===== src/rtl/ula_op_sequencer_if.sv =====
// Command and result channels between a command source/result consumer and
// the ULA operation sequencer.
interface ula_op_sequencer_if #(
    parameter int WIDTH = 6
);
    // Both channels transfer on a rising edge where valid && ready. The sender
    // holds valid and payload stable until that edge, and valid never waits on ready.
    logic             cmd_valid;
    logic             cmd_ready;
    logic             cmd_set;
    logic [2:0]       cmd_setop;
    logic [WIDTH-1:0] cmd_a;
    logic [WIDTH-1:0] cmd_b;
    logic             cmd_use_acc;

    logic             res_valid;
    logic             res_ready;
    logic [WIDTH-1:0] res_out;
    logic             res_carry;
    logic             res_zero;

    modport master (
        output cmd_valid, cmd_set, cmd_setop, cmd_a, cmd_b, cmd_use_acc,
        input  cmd_ready,
        input  res_valid, res_out, res_carry, res_zero,
        output res_ready
    );

    modport slave (
        input  cmd_valid, cmd_set, cmd_setop, cmd_a, cmd_b, cmd_use_acc,
        output cmd_ready,
        output res_valid, res_out, res_carry, res_zero,
        input  res_ready
    );
endinterface


===== src/rtl/ula_op_sequencer.sv =====
// Buffers ULA operation requests, drives registered operands into the ULA,
// captures its result one cycle later and returns it over a valid/ready channel.
module ula_op_sequencer #(
    parameter int WIDTH = 6,
    parameter int DEPTH = 4
) (
    input  logic              Clock,
    input  logic              Reset,
    ula_op_sequencer_if.slave bus,
    output logic [WIDTH-1:0]  alu_a,
    output logic [WIDTH-1:0]  alu_b,
    output logic              alu_set,
    output logic [2:0]        alu_setop,
    input  logic [WIDTH-1:0]  alu_out,
    input  logic              alu_carry,
    input  logic              alu_zero,
    output logic [7:0]        op_count,
    output logic              busy,
    output logic [1:0]        dbg_state
);
    localparam int PW = (DEPTH > 1) ? $clog2(DEPTH) : 1;
    localparam int CW = PW + 1;

    typedef struct packed {
        logic             set;
        logic [2:0]       setop;
        logic [WIDTH-1:0] a;
        logic [WIDTH-1:0] b;
        logic             use_acc;
    } cmd_t;

    typedef enum logic [1:0] {
        S_IDLE = 2'd0,
        S_EXEC = 2'd1,
        S_HOLD = 2'd2
    } state_t;

    state_t           state_q, state_d;
    cmd_t             mem_q [DEPTH];
    cmd_t             mem_d [DEPTH];
    logic [PW-1:0]    wr_ptr_q, wr_ptr_d;
    logic [PW-1:0]    rd_ptr_q, rd_ptr_d;
    logic [CW-1:0]    count_q, count_d;
    logic [WIDTH-1:0] acc_q, acc_d;
    logic [WIDTH-1:0] alu_a_q, alu_a_d;
    logic [WIDTH-1:0] alu_b_q, alu_b_d;
    logic             alu_set_q, alu_set_d;
    logic [2:0]       alu_setop_q, alu_setop_d;
    logic             res_valid_q, res_valid_d;
    logic [WIDTH-1:0] res_out_q, res_out_d;
    logic             res_carry_q, res_carry_d;
    logic             res_zero_q, res_zero_d;
    logic [7:0]       op_count_q, op_count_d;

    logic push;
    logic pop;
    cmd_t head;
    cmd_t incoming;

    // Ready comes only from the registered count, so a same-cycle pop never
    // opens a slot for a same-cycle push; it is also forced low during reset.
    assign bus.cmd_ready = Reset && (count_q != CW'(DEPTH));
    assign push          = bus.cmd_valid && bus.cmd_ready;
    assign pop           = (state_q == S_IDLE) && (count_q != '0);
    assign head          = mem_q[rd_ptr_q];
    assign incoming      = '{set:     bus.cmd_set,
                             setop:   bus.cmd_setop,
                             a:       bus.cmd_a,
                             b:       bus.cmd_b,
                             use_acc: bus.cmd_use_acc};

    always_comb begin
        mem_d    = mem_q;
        wr_ptr_d = wr_ptr_q;
        rd_ptr_d = rd_ptr_q;
        count_d  = count_q;
        if (push) begin
            mem_d[wr_ptr_q] = incoming;
            wr_ptr_d        = wr_ptr_q + PW'(1);
        end
        if (pop) begin
            rd_ptr_d = rd_ptr_q + PW'(1);
        end
        case ({push, pop})
            2'b10:   count_d = count_q + CW'(1);
            2'b01:   count_d = count_q - CW'(1);
            default: count_d = count_q;
        endcase
    end

    always_comb begin
        state_d     = state_q;
        acc_d       = acc_q;
        alu_a_d     = alu_a_q;
        alu_b_d     = alu_b_q;
        alu_set_d   = alu_set_q;
        alu_setop_d = alu_setop_q;
        res_valid_d = res_valid_q;
        res_out_d   = res_out_q;
        res_carry_d = res_carry_q;
        res_zero_d  = res_zero_q;
        op_count_d  = op_count_q;
        case (state_q)
            S_IDLE: begin
                if (pop) begin
                    alu_a_d     = head.use_acc ? acc_q : head.a;
                    alu_b_d     = head.b;
                    alu_set_d   = head.set;
                    alu_setop_d = head.setop;
                    state_d     = S_EXEC;
                end
            end
            S_EXEC: begin
                // The ULA has settled on the operands registered last cycle.
                res_out_d   = alu_out;
                res_carry_d = alu_carry;
                res_zero_d  = alu_zero;
                acc_d       = alu_out;
                res_valid_d = 1'b1;
                op_count_d  = op_count_q + 8'd1;
                state_d     = S_HOLD;
            end
            S_HOLD: begin
                if (res_valid_q && bus.res_ready) begin
                    res_valid_d = 1'b0;
                    state_d     = S_IDLE;
                end
            end
            default: begin
                state_d = S_IDLE;
            end
        endcase
    end

    always_ff @(posedge Clock or negedge Reset) begin
        if (!Reset) begin
            state_q     <= S_IDLE;
            for (int i = 0; i < DEPTH; i++) begin
                mem_q[i] <= '0;
            end
            wr_ptr_q    <= '0;
            rd_ptr_q    <= '0;
            count_q     <= '0;
            acc_q       <= '0;
            alu_a_q     <= '0;
            alu_b_q     <= '0;
            alu_set_q   <= 1'b0;
            alu_setop_q <= '0;
            res_valid_q <= 1'b0;
            res_out_q   <= '0;
            res_carry_q <= 1'b0;
            res_zero_q  <= 1'b0;
            op_count_q  <= '0;
        end else begin
            state_q     <= state_d;
            mem_q       <= mem_d;
            wr_ptr_q    <= wr_ptr_d;
            rd_ptr_q    <= rd_ptr_d;
            count_q     <= count_d;
            acc_q       <= acc_d;
            alu_a_q     <= alu_a_d;
            alu_b_q     <= alu_b_d;
            alu_set_q   <= alu_set_d;
            alu_setop_q <= alu_setop_d;
            res_valid_q <= res_valid_d;
            res_out_q   <= res_out_d;
            res_carry_q <= res_carry_d;
            res_zero_q  <= res_zero_d;
            op_count_q  <= op_count_d;
        end
    end

    assign alu_a         = alu_a_q;
    assign alu_b         = alu_b_q;
    assign alu_set       = alu_set_q;
    assign alu_setop     = alu_setop_q;
    assign bus.res_valid = res_valid_q;
    assign bus.res_out   = res_out_q;
    assign bus.res_carry = res_carry_q;
    assign bus.res_zero  = res_zero_q;
    assign op_count      = op_count_q;
    assign busy          = (state_q != S_IDLE) || (count_q != '0);
    assign dbg_state     = state_q;
endmodule

===== src/flat_wrapper.sv =====
// flat-port wrapper written by rule: the top's interface ports become plain ports
module ula_op_sequencer_flat 
#(
    parameter int WIDTH = 6,
    parameter int DEPTH = 4
)
  (Clock, Reset, alu_a, alu_b, alu_set, alu_setop, alu_out, alu_carry, alu_zero, op_count, busy, dbg_state, bus_cmd_valid, bus_cmd_set, bus_cmd_setop, bus_cmd_a, bus_cmd_b, bus_cmd_use_acc, bus_cmd_ready, bus_res_valid, bus_res_out, bus_res_carry, bus_res_zero, bus_res_ready);
  ula_op_sequencer_if #(.WIDTH(WIDTH)) bus_i ();
  input  logic Clock;
  input  logic Reset;
  output logic [WIDTH-1:0] alu_a;
  output logic [WIDTH-1:0] alu_b;
  output logic alu_set;
  output logic [2:0] alu_setop;
  input  logic [WIDTH-1:0] alu_out;
  input  logic alu_carry;
  input  logic alu_zero;
  output logic [7:0] op_count;
  output logic busy;
  output logic [1:0] dbg_state;
  input wire logic [$bits(bus_i.cmd_valid)-1:0] bus_cmd_valid;
  input wire logic [$bits(bus_i.cmd_set)-1:0] bus_cmd_set;
  input wire logic [$bits(bus_i.cmd_setop)-1:0] bus_cmd_setop;
  input wire logic [$bits(bus_i.cmd_a)-1:0] bus_cmd_a;
  input wire logic [$bits(bus_i.cmd_b)-1:0] bus_cmd_b;
  input wire logic [$bits(bus_i.cmd_use_acc)-1:0] bus_cmd_use_acc;
  output wire logic [$bits(bus_i.cmd_ready)-1:0] bus_cmd_ready;
  output wire logic [$bits(bus_i.res_valid)-1:0] bus_res_valid;
  output wire logic [$bits(bus_i.res_out)-1:0] bus_res_out;
  output wire logic [$bits(bus_i.res_carry)-1:0] bus_res_carry;
  output wire logic [$bits(bus_i.res_zero)-1:0] bus_res_zero;
  input wire logic [$bits(bus_i.res_ready)-1:0] bus_res_ready;
  assign bus_i.cmd_valid = bus_cmd_valid;
  assign bus_i.cmd_set = bus_cmd_set;
  assign bus_i.cmd_setop = bus_cmd_setop;
  assign bus_i.cmd_a = bus_cmd_a;
  assign bus_i.cmd_b = bus_cmd_b;
  assign bus_i.cmd_use_acc = bus_cmd_use_acc;
  assign bus_cmd_ready = bus_i.cmd_ready;
  assign bus_res_valid = bus_i.res_valid;
  assign bus_res_out = bus_i.res_out;
  assign bus_res_carry = bus_i.res_carry;
  assign bus_res_zero = bus_i.res_zero;
  assign bus_i.res_ready = bus_res_ready;
  ula_op_sequencer #(.WIDTH(WIDTH), .DEPTH(DEPTH)) u_core (.Clock(Clock), .Reset(Reset), .bus(bus_i), .alu_a(alu_a), .alu_b(alu_b), .alu_set(alu_set), .alu_setop(alu_setop), .alu_out(alu_out), .alu_carry(alu_carry), .alu_zero(alu_zero), .op_count(op_count), .busy(busy), .dbg_state(dbg_state));
endmodule

===== config.mk =====
export PLATFORM = asap7
export DESIGN_NAME = ula_op_sequencer_flat
export DESIGN_NICKNAME = d
export VERILOG_FILES = /design/src/rtl/ula_op_sequencer_if.sv /design/src/rtl/ula_op_sequencer.sv /design/src/flat_wrapper.sv
export SDC_FILE = /design/constraint.sdc
export NUM_CORES = 1
export LEC_CHECK = 0
export BUFFER_PORTS_ARGS = -buffer_cell BUFx2_ASAP7_75t_R
export CORE_MARGIN = 1
export CORE_UTILIZATION = 45
export CORNER = WC
export CTS_BUF_LIST = BUFx8_ASAP7_75t_R
export CTS_CLUSTER_SIZE = 8
export DETAILED_ROUTE_END_ITERATION = 12
export GPL_TIMING_DRIVEN = 0
export PLACE_DENSITY = 0.75
export SLEW_MARGIN = 40
export SYNTH_ARGS = -nofsm -noshare
export SYNTH_HDL_FRONTEND = slang
export SYNTH_SLANG_ARGS = --single-unit

===== constraint.sdc =====
# times in ps, capacitances in fF
create_clock -name Clock -period 380 [get_ports Clock]
set_clock_uncertainty 15 [all_clocks]
set_input_delay 38 -clock Clock [delete_from_list [all_inputs] [get_ports Clock]]
set_output_delay 38 -clock Clock [all_outputs]
set_load 5 [all_outputs]

==> results.yml, run 1 <==
outcome:
  status: "finished with violations"
  violations: "setup timing"
grt:
  grt.m2_usage: 0.224
  grt_first_pass_wirelength_mm: 2.97
  top_usage_layer: "M2"
  overflow: 0
  use_m4: 0.0173
  grt_pass1_vias: 5833
  grt_usage: 0.0964
  m3_usage: 0.197
  grt_max_degree: 37
pwr:
  cellPowerDensity_nw_per_um2: 15100
  p_total_uw: 1620
  p_sw_frac: 0.383
  leakagePower_uw: 1.11
  ir_drop_mv: 4.28
  p_comb_frac: 0.583
  p_sw_uw: 621
  pwr-share-clk: 0.095
  p_seq_frac: 0.322
  internal-power_uw: 997
clocking:
  insertion_delay_ps: 79
  cts_root_buf: "BUFx8"
  clock_path_buffers: 2
  numCtsBuffers: 9
  clock_sinks: 110
  htreeDepth: 3
  path_clk_slew_ps: 28
  cts_tree: "built"
synth:
  synth.area.top_cells: "DFFASRHQNx1 (51%), AO21x1 (8.4%), AND3x1 (8.2%)"
  synth_top_flop_cell: "DFFASRHQNx1"
  netlist_instances: 580
  ys.warnings.count: 1
  synth_top_area_share: 0.513
  ys_async_sr_fraction: 1.00
  synth-seq-cells: 110
  avgSynthCellArea_um2: 0.140
  yosysTopAreaCell: "DFFASRHQNx1"
  ys_seq_area_frac: 0.513
  yosysUniqueCellTypes: 27
  syn_area_um2: 81.3
critical_path:
  required_ps: 435
  path_buf_inv: 1
  crit_slowest_cell: "DFFASRHQNx1"
  worstReg2RegStart: "u_core.count_q[0]"
  cp_slowest_stage_delay_ps: 113
  startpoint_type: "register"
  r2r_cells: 5
  path_max_fanout: 6
  startpoint: "u_core.count_q[0]"
  critical_path_depth: 5
  cp-endpoint: "u_core.alu_a[4]"
  endpoint_kind: "register"
  cp_data_arrival_time_ps: 454
  reg2reg_to: "u_core.alu_a[4]"
  rrSetupSlack_ps: -19
  critPathKind: "reg -> reg"
  crit_chain: "AND3x4 -> OR2x6 -> BUFx12f -> OR5x1 -> OA211x2"
  crit_family: "simple AND/OR/NAND/NOR gates"
timing:
  fin_crit_sh: 1.05
  fmax_ghz: 2.51
  layout_setup_ws_ps: -18.6
  setup_viol: 78
  hold_viol_final: 0
  rsz0062_at_grt: "yes"
  worstMarginPinSlew_ps: 149
  hold_slack_ps: 1.85
  max-slew-margin-rel: 0.535
  drv_slew: 0
  fin_crit_ps: 399
final_layout:
  drive_gt1_frac: 0.339
  design_area_um2: 107
  fin_cells: 945
  n_antenna_cell: 0
  final_nets: 872
  num-fill-cells: 887
  seq_area_um2: 41.7
  areaGrowthSynthToFinish_pct: 31.7
  multi_input_area_um2: 31.2
routing:
  wl_mm: 1.92
  firstDrtPassIters: 4
  vias_per_cell: 6.85
  routed-via-count: 6469
  drtAntennaViolNets: 0
  wl_per_cell_um: 2.03
  drtIter0Drc: 204
  drcViolationCount: 0
die:
  start_util: 0.459
  core_um2: 177
  rows: 49
  pin_count: 66
  die_w_um: 15.4
  die_y_um: 15.4
  die-area_um2: 238
min_path:
  hold_depth: 3
  hp-class: "in -> reg"
run:
  drv_cap: 0
placed_design:
  dp_cells: 855
  numPortBuffers: 65
  place_congestion: 0.591
  placed_area_um2: 95.6
  place_ws_ps: -73.4
  hpwl_mm: 1.25
[per-stage QoR]
stage / setup TNS, ps / utilization
floorplan: -400 / -
global placement: -26224 / 0.533
detailed placement: -4397 / 0.540
CTS: -212 / 0.587
global route: -1027 / 0.604
finish: -655 / 0.604
[power groups by stage]
stage / clock (uW) / combinational (uW) / sequential [uW]
5_1_grt: 162 / 978 / 527
3_5_place_dp: 0 / 828 / 530
4_1_cts: 155 / 895 / 519
6_report: 154 / 944 / 521
2_1_floorplan: 0 / 688 / 520
3_3_place_gp: 0 / 817 / 529
[per-layer routing]
metal,part of all wire,routed length (um),vias to the layer above
M5,0.035,68,0
M2,0.33,639,3547
M6,0,0,0
M3,0.51,986,533
M1,-,-,2312
M7,0,0,-
M4,0.12,228,77
[kinds of logic after synthesis]
| logic type | Yosys count | synth area share |
|---|---|---|
| other | 1 | 0.000538 |
| AO/OA/AOI/OAI | 138 | 0.168 |
| AND/OR/NAND/NOR | 164 | 0.182 |
| flip-flops | 110 | 0.513 |
| buffers and inverters | 153 | 0.110 |
| XOR/XNOR | 14 | 0.0276 |
[layout by cell type (no fill, tap or decap), types with 2 or more instances in the layout]
cell | Yosys | layout
XNOR2x2 | 13 | 13
OA21x2 | 14 | 14
BUFx12f | 2 | 15
INVx4 | 0 | 3
AND3x1 | 76 | 76
BUFx6f | 5 | 27
OR4x1 | 2 | 2
BUFx2 | 21 | 118
AND2x2 | 3 | 2
INVx2 | 1 | 4
NAND2x2 | 1 | 7
AO21x1 | 78 | 78
BUFx8 | 0 | 10
OAI21x1 | 2 | 2
OA211x2 | 43 | 43
BUFx3 | 13 | 16
BUFx16f | 0 | 3
INVx1 | 110 | 108
DFFASRHQNx1 | 110 | 110
INVx3 | 0 | 2
TIEHIx1 | 1 | 110
OR3x1 | 21 | 21
BUFx4f | 1 | 5
NAND2x1 | 49 | 43
OR5x1 | 8 | 8
[worst min-delay path by stage]
stage / start / to / slack, ps
2_1_floorplan: Reset / u_core.acc_q[0] / -5
3_3_place_gp: bus_res_ready / u_core.bus.res_valid / 71
3_5_place_dp: Reset / u_core.bus.res_zero / 28
4_1_cts: bus_cmd_b[0] / u_core.mem_q[35] / 0.5
5_1_grt: bus_cmd_a[2] / u_core.mem_q[9] / 0.8
6_report: bus_cmd_a[2] / u_core.mem_q[26] / 2
[registers in the layout (all words and copies together), names as in the netlist]
signal / flops
u_core.alu_b: 6
u_core.alu_setop: 3
u_core.wr_ptr_q: 2
u_core.rd_ptr_q: 2
u_core.alu_a: 6
u_core.alu_set: 1
u_core.bus.res_carry: 1
u_core.acc_q: 6
u_core.bus.res_valid: 1
u_core.op_count: 8
u_core.dbg_state: 2
u_core.bus.res_zero: 1
u_core.mem_q: 68
u_core.count_q: 3
[worst reg2reg max path, stage delays in order, from the launching register on]
cell	delay [ps]
DFFASRHQNx1	113
AND3x4	58
OR2x6	47
BUFx12f	30
OR5x1	71
OA211x2	57
[final cells by class]
| type | count | area share |
|---|---|---|
| clock buffers | 9 | 0.0147 |
| well taps | 98 | 0.0267 |
| flip-flops and latches | 110 | 0.389 |
| repair buffers | 150 | 0.128 |
| tie cells | 110 | 0.0449 |
| clock inverters | 6 | 0.00354 |
| inverters | 111 | 0.0466 |
| multi-input cells | 316 | 0.291 |
| plain buffers | 35 | 0.0547 |
[synthesized netlist by cell type, types with 5 or more instances]
| cell | count |
|---|---|
| INVx1 | 110 |
| OR5x1 | 8 |
| OR3x1 | 21 |
| AND3x1 | 76 |
| OA21x2 | 14 |
| XNOR2x2 | 13 |
| NAND2x1 | 49 |
| BUFx6f | 5 |
| DFFASRHQNx1 | 110 |
| OA211x2 | 43 |
| BUFx2 | 21 |
| AO21x1 | 78 |
| BUFx3 | 13 |
[what timing repair did]
| action | 4_1_cts | 5_1_grt |
|---|---|---|
| gates cloned | 3 | 4 |
| resized for setup | 65 | 34 |
| setup buffers | 33 | 14 |
| hold buffers | 27 | 1 |
| setup endpoints to repair | 84 | 96 |
| pin swaps | 56 | 28 |
| hold endpoints to repair | 107 | 4 |
Note: power is estimated with default switching activity, not from simulation.
==> inputs of run 2 (changes only) <==
REMOVE_ABC_BUFFERS = 1   (was not set)
==> run 2 against run 1 <==
  * Largest power group unchanged
  * Via count decreased by 1.1%
  * The run still ends with setup timing unresolved
  * Non-clock buffer count up 5
  * Critical path depth up 2
  * Largest cell class unchanged
  * Final cell count up 0.74%
==> results.yml, run 2 (synthesis gave the netlist of run 1 again) <==
grt:
  overflow: 0
  grt_usage: 0.0954
  grt_pass1_vias: 6050
  grt_first_pass_wirelength_mm: 2.96
  grt_max_degree: 46
timing:
  hold_viol_final: 0
  worstMarginPinSlew_ps: 163
  fin_crit_ps: 426
  hold_slack_ps: 6.38
  rsz0062_at_grt: "yes"
  layout_setup_ws_ps: -45.8
  drv_slew: 0
  fin_crit_sh: 1.12
  setup_viol: 90
  fmax_ghz: 2.35
  max-slew-margin-rel: 0.489
final_layout:
  postLayoutCoreUtil: 0.610
  design_area_um2: 108
  regMostFlops: "u_core.mem_q"
  n_antenna_cell: 0
  largest_reg_flops: 68
  layout_common_cells: "BUFx2 (112), DFFASRHQNx1 (110), TIEHIx1 (110)"
  layout_commonest_cell: "BUFx2"
  drive_gt1_frac: 0.345
  areaGrowthSynthToFinish_pct: 32.9
  final_nets: 879
placed_design:
  numPortBuffers: 65
  hpwl_mm: 1.24
  place_ws_ps: -137
  place_congestion: 0.555
  placed_area_um2: 94.7
routing:
  wl_mm: 1.89
  drtAntennaViolNets: 0
  drtIter0Drc: 233
  vias_per_cell: 6.72
  routed-via-count: 6401
  wl_per_cell_um: 1.99
  drcViolationCount: 0
  firstDrtPassIters: 3
min_path:
  hp-start: "bus_res_ready"
  hold_depth: 4
  hold-path-endpoint: "u_core.bus.res_valid"
  hp-class: "in -> reg"
critical_path:
  cp_data_arrival_time_ps: 483
  r2r_cells: 7
  required_ps: 438
  worstReg2RegStart: "u_core.rd_ptr_q[0]"
  startpoint_type: "register"
  endpoint_kind: "register"
  crit_slowest_cell: "DFFASRHQNx1"
  cp_slowest_stage_delay_ps: 97
  crit_chain: "BUFx3 -> BUFx6f -> BUFx12f -> NAND2x1 -> OA211x2 -> OR5x1 -> OA211x2"
  rrSetupSlack_ps: -46
  path_common_cell: "OA211x2"
  path_max_fanout: 7
  reg2reg_to: "u_core.alu_a[1]"
  critPathKind: "reg -> reg"
outcome:
  status: "finished with violations"
  violations: "setup timing"
pwr:
  cellPowerDensity_nw_per_um2: 15300
  leakagePower_uw: 1.14
  ir_drop_mv: 4.82
clocking:
  clock_sinks: 110
  cts_tree: "built"
  numCtsBuffers: 9
  clock_path_buffers: 2
  insertion_delay_ps: 80
  htreeDepth: 3
  path_clk_slew_ps: 30
  cts_root_buf: "BUFx8"
die:
  pin_count: 66
  die-area_um2: 238
  die_w_um: 15.4
  rows: 49
  start_util: 0.459
  core_um2: 177
  die_y_um: 15.4
run:
  drv_cap: 0
## run 2: changes by cell type in the layout (fill, tap and decap cells not counted), moves of 2 or more
cell,previous run,this run
INVx1,108,106
BUFx3,16,29
INVx2,4,2
BUFx6f,27,31
INVx4,3,1
BUFx2,118,112
BUFx4f,5,0
INVx6,0,2
BUFx16f,3,1
INVx5,0,2
## run 2: timing repair
action,4_1_cts,5_1_grt
pin swaps,31,34
cloned,6,1
hold buffers,29,0
endpoints found under the hold margin,100,0
endpoints found under the setup margin,107,95
gates resized for setup,89,26
setup buffers,41,13
## run 2: cell type report
| class | count | area (um2) |
|---|---|---|
| Clock buffer | 10 | 1.75 |
| Fill cell | 790 | 69.1 |
| Timing Repair Buffer | 190 | 20.1 |
| Multi-Input combinational cell | 318 | 31.3 |
| Sequential cell | 110 | 41.7 |
| Inverter | 111 | 5.13 |
| Tap cell | 98 | 2.86 |
| Clock inverter | 5 | 0.437 |
| Tie cell | 110 | 4.81 |
## run 2: per-layer routing
metal / global-route usage / wire length (um)
M4: 0.0183 / 239
M5: 0.0274 / 64
M6: 0 / 0
M3: 0.213 / 1010
M2: 0.203 / 579
M7: 0 / 0
## run 2: stage by stage
step                      cells  setup TNS, ps  total power, uW
after floorplan             647         -17399             1120
after global placement      810         -41971             1250
after detailed placement    851          -6251             1310
after CTS                   940          -2119             1600
after global routing        952          -3130             1700
final                       952          -2587             1650
## run 2: worst max-delay path by stage
stage	endpoint	start	slack [ps]	cells after the start
3_5_place_dp	u_core.alu_a[4]	u_core.rd_ptr_q[0]	-137	9
6_report	u_core.alu_a[1]	u_core.rd_ptr_q[0]	-46	7
5_1_grt	u_core.alu_a[4]	u_core.rd_ptr_q[0]	-52	8
4_1_cts	u_core.alu_a[4]	u_core.rd_ptr_q[0]	-43	8
2_1_floorplan	u_core.mem_q[0]	u_core.wr_ptr_q[1]	-324	3
3_3_place_gp	u_core.mem_q[16]	u_core.wr_ptr_q[1]	-541	3
## run 2: critical path, delay by kind of cell, from the launching register on
family	cells	cell delay, ps
and+or+nand+nor	2	89
buffers and inverters	3	88
AOI/OAI and AO/OA	2	128
DFF	1	97
## run 2: power by group
group	internal, uW	switching [uW]
Combinational	494	468
Clock	75.7	89.7
Sequential	452	70.5
Total	1020	628
==> inputs of run 3 (changes only) <==
PLACE_DENSITY = 0.72   (was 0.75)
clock period = 530 ps   (was 380 ps; I/O delays follow)
==> run 3 against run 2 <==
  * The run now ends clean
  * Global-route usage shrank 0.93 points
  * Power shrank 35%
  * First-iteration DRC count shrank 40%
  * Via count shrank 8.2%
  * Register-to-register slack gained 60 ps
  * Sequential share of layout area grew 4.2 points
  * Largest power group unchanged
  * Highest routed layer unchanged
==> results.yml, run 3 (synthesis gave the netlist of run 1 again) <==
outcome:
  status: "finished clean"
clocking:
  insertion_delay_ps: 80
  cts_tree: "built"
  clock_path_buffers: 2
  path_clk_slew_ps: 30
  numCtsBuffers: 9
  htreeDepth: 3
  cts_root_buf: "BUFx8"
  cts_setup_buffers: 0
  clock_sinks: 110
critical_path:
  endpoint_kind: "register"
  cp_data_arrival_time_ps: 555
  crit_chain: "NAND2x2 -> OR2x6 -> INVx2 -> XNOR2x2 -> XNOR2x2"
  crit_family: "flip-flops"
  required_ps: 569
  path_buf_inv: 1
  path_max_fanout: 23
  path_common_cell: "XNOR2x2"
  cp_slowest_stage_delay_ps: 160
  critPathKind: "reg -> reg"
  startpoint_type: "register"
  crit_slowest_cell: "DFFASRHQNx1"
routing:
  wl_per_cell_um: 1.91
  drtAntennaViolNets: 0
  wl_mm: 1.66
  firstDrtPassIters: 4
  drtIter0Drc: 140
  routed-via-count: 5873
  vias_per_cell: 6.75
  drcViolationCount: 0
timing:
  layout_setup_ws_ps: 14.4
  rsz0062_at_grt: "no"
  worstMarginPinSlew_ps: 177
  fmax_ghz: 1.94
  drv_slew: 0
  fin_crit_sh: 0.973
  hold_viol_final: 0
  setup_viol: 0
  fin_crit_ps: 516
  max-slew-margin-rel: 0.447
placed_design:
  dp_cells: 851
  hpwl_mm: 1.20
  numPortBuffers: 65
  place_ws_ps: -76.9
  place_congestion: 0.538
die:
  rows: 49
  pin_count: 66
  start_util: 0.459
  die-area_um2: 238
  die_y_um: 15.4
  core_um2: 177
  die_w_um: 15.4
grt:
  grt_pass1_vias: 5381
  grt_max_degree: 33
  grt_first_pass_wirelength_mm: 2.69
  grt_usage: 0.0861
  overflow: 0
final_layout:
  areaGrowthSynthToFinish_pct: 19.9
  postLayoutCoreUtil: 0.550
  regMostFlops: "u_core.mem_q"
  fin_cells: 870
  largest_reg_flops: 68
  final_nets: 796
  num-fill-cells: 886
  drive_gt1_frac: 0.269
  layout_common_cells: "DFFASRHQNx1 (110), TIEHIx1 (110), INVx1 (108)"
  n_antenna_cell: 0
run:
  drv_cap: 0
pwr:
  ir_drop_mv: 3.70
  cellPowerDensity_nw_per_um2: 11000
  leakagePower_uw: 0.888
min_path:
  hp-class: "in -> async"
==> run 3: changes by cell type in the layout (fill, tap and decap cells not counted), sizes merged <==
| cell | delta |
|---|---|
| OR2 | -2 |
| INV | -2 |
| BUF | -78 |
==> run 3: path summary, 6_finish.rpt <==
path	start	to	slack (ps)	cells after the start
setup / recovery	u_core.dbg_state[1]	u_core.count_q[0]	14	5
hold / removal	Reset	u_core.mem_q[63]	2	3
setup reg to reg	u_core.dbg_state[1]	u_core.count_q[0]	14	5
hold reg to reg	u_core.bus.res_valid	u_core.bus.res_valid	81	1
max in group asynchronous	Reset	u_core.mem_q[54]	380	5
min in group Clock	alu_out[3]	u_core.acc_q[3]	5	3
==> run 3: power by group <==
| group | switching (uW) | internal [uW] |
|---|---|---|
| Sequential | 54.5 | 324 |
| Clock | 61.8 | 66.6 |
| Combinational | 293 | 266 |
| Total | 409 | 657 |
==> run 3: cell type report <==
class                   instances  area (um2)  share of cell area
clock inverters                 3       0.204             0.00209
clock buffers                  13        2.27              0.0233
flip-flops and latches        110        41.7               0.428
well taps                      98        2.86              0.0293
multi-input cells             316        30.8               0.316
inverters                     111        4.94              0.0507
tie cells                     110        4.81              0.0494
repair buffers                109        9.90               0.102
==> run 3: repair_timing <==
item | CTS | global route
hold buffers | 3 | 0
endpoints found under the hold margin | 24 | 0
resized for setup | 0 | 2
endpoints found under the setup margin | 0 | 9
==> run 3: worst reg2reg max path, stage delays in order (launching register included) <==
cell and delay (ps):
DFFASRHQNx1 160, NAND2x2 55, OR2x6 76, INVx2 70, XNOR2x2 72, XNOR2x2 43
==> run 3: layer usage <==
layer | global-route usage | vias to the layer above | wire (um) | share of wire
M7 | 0 | - | 0 | 0
M6 | 0 | 0 | 0 | 0
M5 | 0.0242 | 0 | 51 | 0.031
M4 | 0.0174 | 65 | 169 | 0.10
M3 | 0.178 | 394 | 851 | 0.51
M2 | 0.200 | 3253 | 590 | 0.35
M1 | - | 2161 | - | -
==> run 3: stage by stage <==
stage	TNS (ps)	hold WS [ps]	cell area, um2	power (uW)
6_report	0	2.31	97.5	1070
2_1_floorplan	-6571	9.75	82.0	803
5_1_grt	0	0.882	97.5	1100
3_5_place_dp	-1862	45.0	94.7	939
4_1_cts	0	2.94	97.4	1070
3_3_place_gp	-28677	77.2	89.6	901
